`config.mk`:
```
export PLATFORM = asap7
export DESIGN_NAME = slice_add_seq_flat
export DESIGN_NICKNAME = d
export VERILOG_FILES = /design/src/rtl/slice_add_seq_if.sv /design/src/rtl/slice_add_seq.sv /design/src/flat_wrapper.sv
export SDC_FILE = /design/constraint.sdc
export NUM_CORES = 1
export LEC_CHECK = 0
export ABC_CLOCK_PERIOD_IN_PS = 870
export BUFFER_PORTS_ARGS = -buffer_cell BUFx4_ASAP7_75t_R
export CORE_ASPECT_RATIO = 0.9
export CORE_UTILIZATION = 35
export CORNER = BC
export CTS_CLUSTER_SIZE = 25
export DETAILED_ROUTE_END_ITERATION = 10
export PLACE_DENSITY = 0.61
export SLEW_MARGIN = 10
export SYNTH_ARGS = -nofsm -noshare
export SYNTH_HDL_FRONTEND = slang
export SYNTH_SLANG_ARGS = --single-unit
```
`constraint.sdc`:
```
# times in ps, capacitances in fF
create_clock -name clk -period 870 [get_ports clk]
set_input_delay 174 -clock clk [delete_from_list [all_inputs] [get_ports clk]]
set_output_delay 174 -clock clk [all_outputs]
set_load 1 [all_outputs]
```
`src/rtl/slice_add_seq_if.sv`:
```
// Operand/result handshake bundle for the slice-serial adder.
// The master side issues operands and consumes results; the slave side is the sequencer.
interface slice_add_seq_if #(
  parameter int WIDTH = 16
);
  logic             in_valid;
  logic             in_ready;
  logic [WIDTH-1:0] a;
  logic [WIDTH-1:0] b;
  logic             c_in;
  logic             sub;
  logic             out_valid;
  logic             out_ready;
  logic [WIDTH-1:0] sum;
  logic             c_out;
  logic             overflow;
  logic             busy;

  modport master (
    output in_valid, a, b, c_in, sub, out_ready,
    input  in_ready, out_valid, sum, c_out, overflow, busy
  );

  modport slave (
    input  in_valid, a, b, c_in, sub, out_ready,
    output in_ready, out_valid, sum, c_out, overflow, busy
  );
endinterface

```
`src/rtl/slice_add_seq.sv`:
```
// WIDTH-bit add/subtract computed one 4-bit slice per clock through a single
// shared 4-bit adder, with a registered carry between slices.
module full_adder4 (
  input  logic [3:0] a,
  input  logic [3:0] b,
  input  logic       ci,
  output logic [3:0] s,
  output logic       co
);
  logic [4:0] c;

  always_comb begin
    c[0] = ci;
    s    = '0;
    for (int i = 0; i < 4; i++) begin
      s[i]   = a[i] ^ b[i] ^ c[i];
      c[i+1] = (a[i] & b[i]) | (c[i] & (a[i] ^ b[i]));
    end
    co = c[4];
  end
endmodule

module slice_add_seq #(
  parameter int WIDTH = 16
) (
  input  logic          clk,
  input  logic          rst_n,
  slice_add_seq_if.slave bus
);
  localparam int NSLICE = WIDTH / 4;
  localparam int IDX_W  = (NSLICE > 1) ? $clog2(NSLICE) : 1;
  localparam logic [IDX_W-1:0] LAST_IDX = IDX_W'(NSLICE - 1);

  generate
    if ((WIDTH % 4) != 0 || WIDTH < 4) begin : g_bad_width
      $error("slice_add_seq: WIDTH must be a multiple of 4 and at least 4");
    end
  endgenerate

  typedef enum logic [1:0] {IDLE, RUN, DONE} state_t;

  state_t                     state_q, state_d;
  logic [IDX_W-1:0]           idx_q, idx_d;
  logic                       carry_q, carry_d;
  logic [NSLICE-1:0][3:0]     a_q, a_d;
  logic [NSLICE-1:0][3:0]     b_q, b_d;
  logic [NSLICE-1:0][3:0]     sum_q, sum_d;
  logic                       c_out_q, c_out_d;
  logic                       ovf_q, ovf_d;

  logic [3:0] fa_s;
  logic       fa_co;

  full_adder4 u_slice (
    .a  (a_q[idx_q]),
    .b  (b_q[idx_q]),
    .ci (carry_q),
    .s  (fa_s),
    .co (fa_co)
  );

  always_ff @(posedge clk or negedge rst_n) begin
    if (!rst_n) begin
      state_q <= IDLE;
      idx_q   <= '0;
      carry_q <= 1'b0;
      a_q     <= '0;
      b_q     <= '0;
      sum_q   <= '0;
      c_out_q <= 1'b0;
      ovf_q   <= 1'b0;
    end else begin
      state_q <= state_d;
      idx_q   <= idx_d;
      carry_q <= carry_d;
      a_q     <= a_d;
      b_q     <= b_d;
      sum_q   <= sum_d;
      c_out_q <= c_out_d;
      ovf_q   <= ovf_d;
    end
  end

  always_comb begin
    state_d = state_q;
    idx_d   = idx_q;
    carry_d = carry_q;
    a_d     = a_q;
    b_d     = b_q;
    sum_d   = sum_q;
    c_out_d = c_out_q;
    ovf_d   = ovf_q;

    unique case (state_q)
      IDLE: begin
        if (bus.in_valid) begin
          // Subtraction folds into addition: A + ~B + 1, so c_in is unused then.
          a_d     = bus.a;
          b_d     = bus.sub ? ~bus.b : bus.b;
          carry_d = bus.sub ? 1'b1 : bus.c_in;
          idx_d   = '0;
          state_d = RUN;
        end
      end
      RUN: begin
        sum_d[idx_q] = fa_s;
        carry_d      = fa_co;
        idx_d        = idx_q + 1'b1;
        if (idx_q == LAST_IDX) begin
          c_out_d = fa_co;
          ovf_d   = (a_q[NSLICE-1][3] == b_q[NSLICE-1][3]) && (fa_s[3] != a_q[NSLICE-1][3]);
          idx_d   = '0;
          state_d = DONE;
        end
      end
      DONE: begin
        if (bus.out_ready) state_d = IDLE;
      end
      default: state_d = IDLE;
    endcase
  end

  assign bus.in_ready  = (state_q == IDLE);
  assign bus.out_valid = (state_q == DONE);
  assign bus.busy      = (state_q != IDLE);
  assign bus.sum       = sum_q;
  assign bus.c_out     = c_out_q;
  assign bus.overflow  = ovf_q;
endmodule

```
`src/flat_wrapper.sv`:
```
// flat-port wrapper written by rule: the top's interface ports become plain ports
module slice_add_seq_flat 
#(
  parameter int WIDTH = 16
)
  (clk, rst_n, bus_in_valid, bus_a, bus_b, bus_c_in, bus_sub, bus_out_ready, bus_in_ready, bus_out_valid, bus_sum, bus_c_out, bus_overflow, bus_busy);
  slice_add_seq_if #(.WIDTH(WIDTH)) bus_i ();
  input  logic clk;
  input  logic rst_n;
  input wire logic [$bits(bus_i.in_valid)-1:0] bus_in_valid;
  input wire logic [$bits(bus_i.a)-1:0] bus_a;
  input wire logic [$bits(bus_i.b)-1:0] bus_b;
  input wire logic [$bits(bus_i.c_in)-1:0] bus_c_in;
  input wire logic [$bits(bus_i.sub)-1:0] bus_sub;
  input wire logic [$bits(bus_i.out_ready)-1:0] bus_out_ready;
  output wire logic [$bits(bus_i.in_ready)-1:0] bus_in_ready;
  output wire logic [$bits(bus_i.out_valid)-1:0] bus_out_valid;
  output wire logic [$bits(bus_i.sum)-1:0] bus_sum;
  output wire logic [$bits(bus_i.c_out)-1:0] bus_c_out;
  output wire logic [$bits(bus_i.overflow)-1:0] bus_overflow;
  output wire logic [$bits(bus_i.busy)-1:0] bus_busy;
  assign bus_i.in_valid = bus_in_valid;
  assign bus_i.a = bus_a;
  assign bus_i.b = bus_b;
  assign bus_i.c_in = bus_c_in;
  assign bus_i.sub = bus_sub;
  assign bus_i.out_ready = bus_out_ready;
  assign bus_in_ready = bus_i.in_ready;
  assign bus_out_valid = bus_i.out_valid;
  assign bus_sum = bus_i.sum;
  assign bus_c_out = bus_i.c_out;
  assign bus_overflow = bus_i.overflow;
  assign bus_busy = bus_i.busy;
  slice_add_seq #(.WIDTH(WIDTH)) u_core (.clk(clk), .rst_n(rst_n), .bus(bus_i));
endmodule
```
* After elaboration in Yosys (flattened, before gate mapping)
Cells that the tools add are included.
W data, S select, Z words.
** Word-level totals
- Logic and storage cells :: 76
- Output and inout bits :: 21
- Register bits :: 55
- Bits of input ports :: 38
** Cells by class
- Bitwise gates (word level) :: 21
- Reduce and logical (&&, ||, !) cells :: 9
- Order comparisons :: 2
- $add $sub $neg :: 1
- Multiplexer cells :: 18
- Equality and inequality tests :: 8
** Operator list (count)
- $bmux W4 S2 :: 2
- $bwmux W16 :: 1
- $mux W16 :: 1
- $not A16 Y16 :: 1
- $mux W4 :: 3
- $mux W2 :: 5
- $and A1 B1 Y1 :: 8
- $demux W4 S2 :: 1
- $xor A1 B1 Y1 :: 8
- $pmux W2 S3 :: 1
- $reduce_and A2 Y1 :: 3
- $eq A2 B2 Y1 const B :: 2
- $ne A2 B2 Y1 const B :: 2
- $or A1 B1 Y1 :: 4
- $pmux W2 S2 :: 1
- $reduce_bool A2 Y1 :: 2
- $lt A2 B3 Y1 const B :: 1
- $reduce_and A3 Y1 :: 1
- $add A2 B1 Y2 const B :: 1
- $eq A2 B1 Y1 const B :: 1
- $ge A2 B1 Y1 const B :: 1
- $logic_and A1 B1 Y1 :: 2
- $logic_not A2 Y1 :: 1
- $mux W1 :: 2
- 4 further kinds :: 4

* Depth between registers and ports, before layout
Gate-level depths: netlist of run 1.
- Depth in word-level cells :: 12
- Gate-level depth with buffers :: 16
- Gate-level depth less buffers :: 14

* Cells and area by module
A second synthesis of run 1 with hierarchy kept.
** Second synthesis, totals
- Cell total of the unflattened synthesis :: 311
- Area total of the unflattened synthesis :: 44.017 um2
** By module, submodules not included
- slice_add_seq :: sequential area each 20.849 um2, area an instance 42.617 um2, instances 1, cells an instance 299
- full_adder4 :: sequential area each 0.000 um2, area an instance 1.400 um2, instances 1, cells an instance 12

* Worst setup path after synthesis of run 1
OpenSTA, ideal clock, no wires.
- Kind :: register -> register
- Start point :: register u_core.idx_q[0]
- End point :: register u_core.ovf_q (netlist: u_core.bus.overflow)
- Cell stages (with the launch flop) :: 17
- Path buffers :: 2
- Library setup time :: 14.7 ps
- Setup slack :: 512.1 ps
- Arrival :: 343.2 ps
- Path through :: DFFASRHQNx1 BUFx6f BUFx2 NAND2x1 OA211x2 AO21x1 FAx1 INVx1 FAx1 INVx1 FAx1 INVx1 FAx1 INVx1 AND3x1 OR3x1 OA21x2
** Between the ends
- Word-level cells in the longest chain between the ends :: 12
** RTL lines
- start: declaration :: RTL line slice_add_seq.sv:43 : logic [IDX_W-1:0] idx_q, idx_d;
- start signal: assignment :: RTL line slice_add_seq.sv:74 : idx_q <= idx_d;
- $bmux W4 S2 (on tied branches) :: RTL line slice_add_seq.sv:55, slice_add_seq.sv:56
- $mux W4 (on tied branches) :: RTL line slice_add_seq.sv:55, slice_add_seq.sv:56
- $xor A1 B1 Y1 :: RTL line slice_add_seq.sv:17 : c[i+1] = (a[i] & b[i]) | (c[i] & (a[i] ^ b[i]));
- $and A1 B1 Y1 :: RTL line slice_add_seq.sv:17
- $or A1 B1 Y1 :: RTL line slice_add_seq.sv:17
- $and A1 B1 Y1 :: RTL line slice_add_seq.sv:17
- $or A1 B1 Y1 :: RTL line slice_add_seq.sv:17
- $and A1 B1 Y1 :: RTL line slice_add_seq.sv:17
- $or A1 B1 Y1 :: RTL line slice_add_seq.sv:17
- $xor A1 B1 Y1 :: RTL line slice_add_seq.sv:16 : s[i] = a[i] ^ b[i] ^ c[i];
- $ne A1 B1 Y1 :: RTL line slice_add_seq.sv:111 : ovf_d = (a_q[NSLICE-1][3] == b_q[NSLICE-1][3]) && (fa_s[3] != a_q[NSLICE-1][3]);
- $logic_and A1 B1 Y1 :: RTL line slice_add_seq.sv:111
- end signal: assignment :: RTL line slice_add_seq.sv:80 : ovf_q <= ovf_d;
- end: declaration :: RTL line slice_add_seq.sv:49 : logic ovf_q, ovf_d;
Several ways; a longest one is shown, not always the timed one. The select of a mux whose other input is x is not followed.
A chain may end at the register's enable or synchronous reset.

* Worst setup path after layout of run 1
Ends and elaborated chain as after synthesis.

==> results of run 1 <==
==> worst max-delay path, cell delays in order (launching register included) <==
cell and delay (ps):
DFFASRHQNx1 114, INVx2 46, OAI21x1 10, AO21x1 20, FAx1 19, INVx1 12, FAx1 17, INVx1 12
FAx1 17, INVx1 13, FAx1 65, INVx1 24, AND3x1 20, OR3x1 11, OA21x2 15
==> kinds of logic (layout without fill, tap and decap cells) <==
group / Yosys count / count (layout) / share of synthesized area (%)
AOI/OAI and AO/OA: 82 / 82 / 18.85
xor gates and xnor gates: 16 / 16 / 5.830
adders and majority gates: 4 / 4 / 1.855
buffers and inverters: 61 / 109 / 9.109
DFF: 55 / 55 / 47.37
other: 1 / 55 / 0.09937
and+or+nand+nor: 83 / 83 / 16.89
==> power groups by stage <==
stage	Clock (mW)	Sequential, mW	Combinational (mW)
2_1_floorplan	0	0.196	0.325
3_3_place_gp	0	0.217	0.356
3_5_place_dp	0	0.217	0.360
4_1_cts	0.0564	0.214	0.361
5_1_grt	0.0590	0.217	0.377
6_report	0.0552	0.213	0.357
==> sequential cells by signal (all words and copies together) (netlist names) <==
register,cells
u_core.idx_q,2
u_core.bus.c_out,1
u_core.bus.sum,16
u_core.carry_q,1
u_core.state_q,2
u_core.bus.overflow,1
u_core.a_q,16
u_core.b_q,16
==> metrics by stage <==
stage	hold slack, ps	util [%]	instance area, sq um	setup slack [ps]	power (mW)
3_3_place_gp	39.13	42.38	52.53	447.5	0.5729
6_report	40.14	43.14	53.48	438.6	0.6257
3_5_place_dp	39.57	42.38	52.53	438.5	0.5772
2_1_floorplan	37.33	-	46.38	512.1	0.5208
4_1_cts	40.09	43.14	53.48	436.7	0.6311
5_1_grt	41.82	43.14	53.48	415.1	0.6531
==> cells in the final DEF (no fill, tap or decap), types with 2 or more instances in the layout <==
master and count:
AND2x2 9, AND3x1 3, AND4x1 2, AO21x1 29, AOI21x1 4, BUFx4 63
BUFx8 2, DFFASRHQNx1 55, FAx1 4, INVx1 39, INVx2 3, NAND2x1 38
NOR2x1 17, OA211x2 9, OA21x2 33, OAI21x1 5, OAI22x1 2, OR2x2 6
OR3x1 4, TIEHIx1 55, XNOR2x2 8, XOR2x2 8
==> area by class of cell <==
class / instances / area, sq um / area share [%]
sequential: 55 / 20.85 / 38.99
tie: 55 / 2.406 / 4.498
multi-input combinational: 185 / 19.11 / 35.74
inverter: 42 / 1.881 / 3.517
clock buffer: 7 / 0.8602 / 1.609
timing repair buffer: 59 / 6.007 / 11.23
clock inverter: 1 / 0.08748 / 0.1636
tap: 78 / 2.274 / 4.253
==> routing by layer <==
metal,share of wire (%),vias to the layer above
M1,-,1089
M2,43,1489
M3,46,125
M4,7.9,31
M5,3.2,0
M6,0,0
M7,0,-
==> path summary, 6_finish.rpt <==
kind / cells after the start / slack, ps / startpoint / to
worst max register to register: 14 / 439 / u_core.idx_q[0]$_DFFE_PN0P_ / u_core.bus.overflow$_DFFE_PN0P_
min in group asynchronous: 1 / 145 / rst_n / u_core.bus.sum[1]$_DFFE_PN0P_
max in group asynchronous: 1 / 699 / rst_n / u_core.a_q[9]$_DFFE_PN0P_
worst min-delay path: 1 / 40 / u_core.carry_q$_DFFE_PN0P_ / u_core.carry_q$_DFFE_PN0P_
worst min register to register: 1 / 40 / u_core.carry_q$_DFFE_PN0P_ / u_core.carry_q$_DFFE_PN0P_
worst max-delay path: 14 / 439 / u_core.idx_q[0]$_DFFE_PN0P_ / u_core.bus.overflow$_DFFE_PN0P_
==> results by group, run 1 <==
Route
  – Routed wl M4: 61 um
  – Wire length on M3: 356 um
  – Total Wirelength: 777 um
  – First-pass DRT Iterations: 3
  – Vias: 2734
  – Drt initial violations: 54
  – WL M2: 334 um
  – WL/cell: 1.612 um
  – DRC errors left: 0
  – Vias/cell: 5.672
  – Post-route ant nets: 0

Global routing
  – GRT overflow: 0
  – Routing usage on M2: 13.97%
  – GR Layer Usage M3: 10.46%
  – Grt peak-use layer: M2
  – M4 Use GR: 2.103%
  – Largest net degree at the start of global routing: 56
  – Gr usage total: 5.676%
  – Vias in the first global route: 2710
  – First-pass GRT wire length: 1286 um

Timing
  – Final Hold Viols: 0
  – Setup TNS: 0 ps
  – Final min period: 431.4 ps
  – Slew @ Worst Pin: 192.9 ps
  – Slew Limit Headroom: 39.72%
  – Max frequency: 2318 MHz
  – Final Cycle Share: 49.59%
  – Final Skew: 3.663 ps
  – RSZ-0062 raised after global routing: no
  – Slew Limit Fails: 0
  – Setup violators final: 0

Setup path
  – Required time worst endpoint: 902 ps
  – WS Path Type: reg2reg
  – Critical path fanouts, max: 33
  – Arr. time, crit path: 463 ps
  – Worst setup EP type: flip-flop
  – CP startpoint kind: flip-flop

Floorplan
  – Top Ports: 59
  – Core ar.: 124.0 sq um
  – Rows: 39
  – Die width: 13.82 um
  – DIE AREA: 174.7 sq um
  – Die Y: 12.64 um
  – Initial Utilization: 35.51%

CTS
  – CTS tree: built
  – Worst-Skew Late Latency: 45 ps
  – Clk pin slew, worst setup/hold paths: 24 ps
  – Inserted Clock Buffers: 5
  – Hold Buf Count CTS: 0
  – Clk root buf: BUFx4
  – # clock sinks: 55
  – Post-CTS setup buffer count: 0
  – Clock tree buffer depth: 2
  – # resized after CTS: 0
  – H-Tree Depth: 2

Logic synthesis
  – Primary FF master, synth: DFFASRHQNx1
  – Register area share after synthesis: 47.37%
  – Synthesized area per cell: 0.1458 sq um
  – Yosys warns: 1
  – Flops & latches, synth: 55
  – Top cells by area, synth: DFFASRHQNx1 47%, OA21x2 7.7%, NAND2x1 7.6%
  – Post-synth cell types: 29
  – Synth async-reset ratio: 100.0%
  – Synth cell count leaders: 55 x DFFASRHQNx1, 39 x INVx1, 38 x NAND2x1
  – Mapped Area: 44.02 sq um
  – Post-synth top area cell: DFFASRHQNx1
  – Most common cell in the synthesized netlist: DFFASRHQNx1
  – Mapped Cells: 302
  – Synth top area share: 47.37%

Power and ir drop
  – Power Internal: 0.3758 mW
  – Switching share of power: 39.93%
  – Combinational power share: 57.1%
  – Psw: 0.2498 mW
  – Leak: 27.36 nW
  – Clock power frac: 8.8%
  – Peak supply drop: 2.279 mV
  – Seq pwr share: 34.1%
  – Pwr Density: 11700 nW/um^2

Flow run
  – Max-cap viol count: 0

Cells and area
  – Fill cells: 662
  – Layout cell share with drive strength beyond 1: 36.14%
  – Non-Filler Instances: 482
  – Ant diodes: 0
  – Synthesis-to-finish area growth: 21.50%
  – Final net count: 445

Placement
  – Input/output buffers: 58
  – HPWL after DPL: 609.3 um
  – DP Cell Count: 474
  – Routability cong.: 0.5452

Worst hold path
  – Worst min path class: reg2reg

Status
  – Status: finished clean
Power figures use the tool's default switching activity.
==> run 2, diff against run 1 <==
--- a/config.mk
+++ b/config.mk
@@ -5,14 +5,14 @@
 export SDC_FILE = /design/constraint.sdc
 export NUM_CORES = 1
 export LEC_CHECK = 0
-export ABC_CLOCK_PERIOD_IN_PS = 870
+export ABC_CLOCK_PERIOD_IN_PS = 360
 export BUFFER_PORTS_ARGS = -buffer_cell BUFx4_ASAP7_75t_R
 export CORE_ASPECT_RATIO = 0.9
 export CORE_UTILIZATION = 35
 export CORNER = BC
 export CTS_CLUSTER_SIZE = 25
 export DETAILED_ROUTE_END_ITERATION = 10
-export PLACE_DENSITY = 0.61
+export PLACE_DENSITY = 0.63
 export SLEW_MARGIN = 10
 export SYNTH_ARGS = -nofsm -noshare
 export SYNTH_HDL_FRONTEND = slang
==> constraint.sdc (replaced) <==
# times in ps, capacitances in fF
create_clock -name clk -period 360 [get_ports clk]
set_input_delay 72 -clock clk [delete_from_list [all_inputs] [get_ports clk]]
set_output_delay 72 -clock clk [all_outputs]
set_load 1 [all_outputs]
==> results by group, run 2 (synthesis gave the netlist of run 1 again) <==
CTS
  – CTS tree: built
  – H-Tree Depth: 2 (unchanged)
  – Hold Buf Count CTS: 0 (unchanged)
  – Post-CTS setup buffer count: 0 (unchanged)
  – # clock sinks: 55 (unchanged)
  – Clk root buf: BUFx4
  – Inserted Clock Buffers: 5 (unchanged)
  – Clock tree buffer depth: 2 (unchanged)
  – # resized after CTS: 0 (unchanged)
  – Worst-Skew Late Latency: 44 ps (about the same)
  – Clk pin slew, worst setup/hold paths: 21 ps (-3 ps)

Timing
  – Final Hold Viols: 0 (unchanged)
  – Final min period: 331.6 ps (-99.82 ps)
  – Hold_ws: 42.20 ps (+2.061 ps)
  – Final Skew: 2.681 ps (-0.9818 ps)
  – Slew Limit Headroom: 58.38% (+19 points)
  – Slew @ Worst Pin: 133.2 ps (-59.69 ps)
  – RSZ-0062 raised after global routing: no
  – Max frequency: 3016 MHz (+30%)
  – Setup TNS: 0 ps (unchanged)
  – Final Cycle Share: 92.11% (+43 points)
  – Setup violators final: 0 (unchanged)
  – Slew Limit Fails: 0 (unchanged)

Floorplan
  – Die width: 13.82 um (unchanged)
  – Die Y: 12.64 um (unchanged)
  – DIE AREA: 174.7 sq um (unchanged)
  – Initial Utilization: 35.51% (unchanged)
  – Core ar.: 124.0 sq um (unchanged)
  – Rows: 39 (unchanged)
  – Top Ports: 59 (unchanged)

Cells and area
  – Design area: 54.22 sq um (+1.4%)
  – Final core occ: 43.74% (+0.60 points)
  – Final net count: 453 (+1.8%)
  – Commonest non-fill, non-tap cells in the layout: 63 x BUFx4, 55 x DFFASRHQNx1, 55 x TIEHIx1
  – Commonest non-fill, non-tap cell in the layout: BUFx4
  – Synthesis-to-finish area growth: 23.19%
  – Non-Filler Instances: 490 (+1.7%)
  – Layout cell share with drive strength beyond 1: 37.38% (+1.2 points)
  – Ant diodes: 0 (unchanged)

Setup path
  – Required time worst endpoint: 392 ps (-510 ps)
  – Critical path fanouts, max: 26 (-21%)
  – CP startpoint kind: flip-flop
  – Worst setup EP type: flip-flop
  – WS Path Type: reg2reg
  – Reg2Reg Setup Slack: 28 ps (-410 ps)
  – Arr. time, crit path: 364 ps (-99 ps)

Global routing
  – Largest net degree at the start of global routing: 56 (unchanged)
  – GRT overflow: 0 (unchanged)
  – Vias in the first global route: 2873 (+6.0%)
  – First-pass GRT wire length: 1330 um (+3.4%)
  – Gr usage total: 5.808% (+0.13 points)

Route
  – DRC errors left: 0 (unchanged)
  – Total Wirelength: 756 um (-2.7%)
  – Drt initial violations: 58 (+7.4%)
  – WL/cell: 1.543 um (-4.3%)
  – Post-route ant nets: 0 (unchanged)
  – WL M2: 322 um (-3.6%)
  – First-pass DRT Iterations: 3 (unchanged)
  – Vias: 2811 (+2.8%)
  – Wire length on M3: 341 um (-4.2%)
  – Routed wl M4: 64 um (+4.9%)
  – Vias/cell: 5.737 (+1.1%)

Placement
  – Routability cong.: 0.5240 (-3.9%)
  – HPWL after DPL: 594.9 um (-2.4%)
  – Placed Area: 53.29 sq um (+1.4%)
  – Input/output buffers: 58 (unchanged)
  – DP Cell Count: 482 (+1.7%)

Status
  – Status: finished clean

Power and ir drop
  – Leak: 27.98 nW (+2.2%)
  – Pwr Density: 29230 nW/um^2 (+150%)
  – Peak supply drop: 8.395 mV (+270%)

Flow run
  – Max-cap viol count: 0 (unchanged)

Worst hold path
  – Worst min path class: reg2reg
run 2: cell types whose count changed in the layout (fill, tap and decap cells not counted):
cell and delta:
BUFx6f +1, BUFx3 +7, BUFx2 +1, INVx4 -1
run 2: layer usage:
layer	share of wire [%]	global-route usage, %	up-vias
M1	-	-	1105
M2	43	13.90	1534
M3	45	10.86	139
M4	8.5	2.239	33
M5	3.7	1.648	0
M6	0	0	0
M7	0	0	-
run 2: final cells by class:
| type | instances | area, sq um |
|---|---|---|
| clock buffer | 8 | 0.9331 |
| tie | 55 | 2.406 |
| timing repair buffer | 67 | 6.765 |
| tap | 78 | 2.274 |
| sequential | 55 | 20.85 |
| inverter | 42 | 1.881 |
| fill | 640 | 69.74 |
| multi-input combinational | 185 | 19.11 |
run 2: final timing paths:
| check | from | end | depth (start not counted) |
|---|---|---|---|
| min | u_core.carry_q$_DFFE_PN0P_ | u_core.carry_q$_DFFE_PN0P_ | 1 |
| min reg2reg | u_core.carry_q$_DFFE_PN0P_ | u_core.carry_q$_DFFE_PN0P_ | 1 |
| max reg2reg | u_core.idx_q[0]$_DFFE_PN0P_ | u_core.bus.overflow$_DFFE_PN0P_ | 15 |
| max | u_core.idx_q[0]$_DFFE_PN0P_ | u_core.bus.overflow$_DFFE_PN0P_ | 15 |
| max in group asynchronous | rst_n | u_core.a_q[9]$_DFFE_PN0P_ | 1 |
| min in group asynchronous | rst_n | u_core.bus.sum[2]$_DFFE_PN0P_ | 1 |
run 2: power breakdown:
part,internal (mW),switching (mW),total (mW)
sequential,0.410,0.0742,0.484
combinational,0.500,0.470,0.969
clock,0.0620,0.0691,0.131
total,0.972,0.613,1.58
run 2: stage by stage:
| step | setup WS [ps] | power, mW |
|---|---|---|
| floorplan | 2.104 | 1.259 |
| global placement | 32.95 | 1.462 |
| detailed placement | 29.73 | 1.470 |
| CTS | 26.41 | 1.596 |
| global route | 14.95 | 1.656 |
| finish | 28.40 | 1.585 |
run 2: worst max-delay path: stages, from the launching register on:
cell and delay (ps):
DFFASRHQNx1 48, BUFx6f 22, NAND2x1 8, OA211x2 25, AO21x1 21, FAx1 18, INVx1 12, FAx1 17
INVx1 12, FAx1 16, INVx1 13, FAx1 38, BUFx3 21, AND3x1 18, OR3x1 12, OA21x2 15
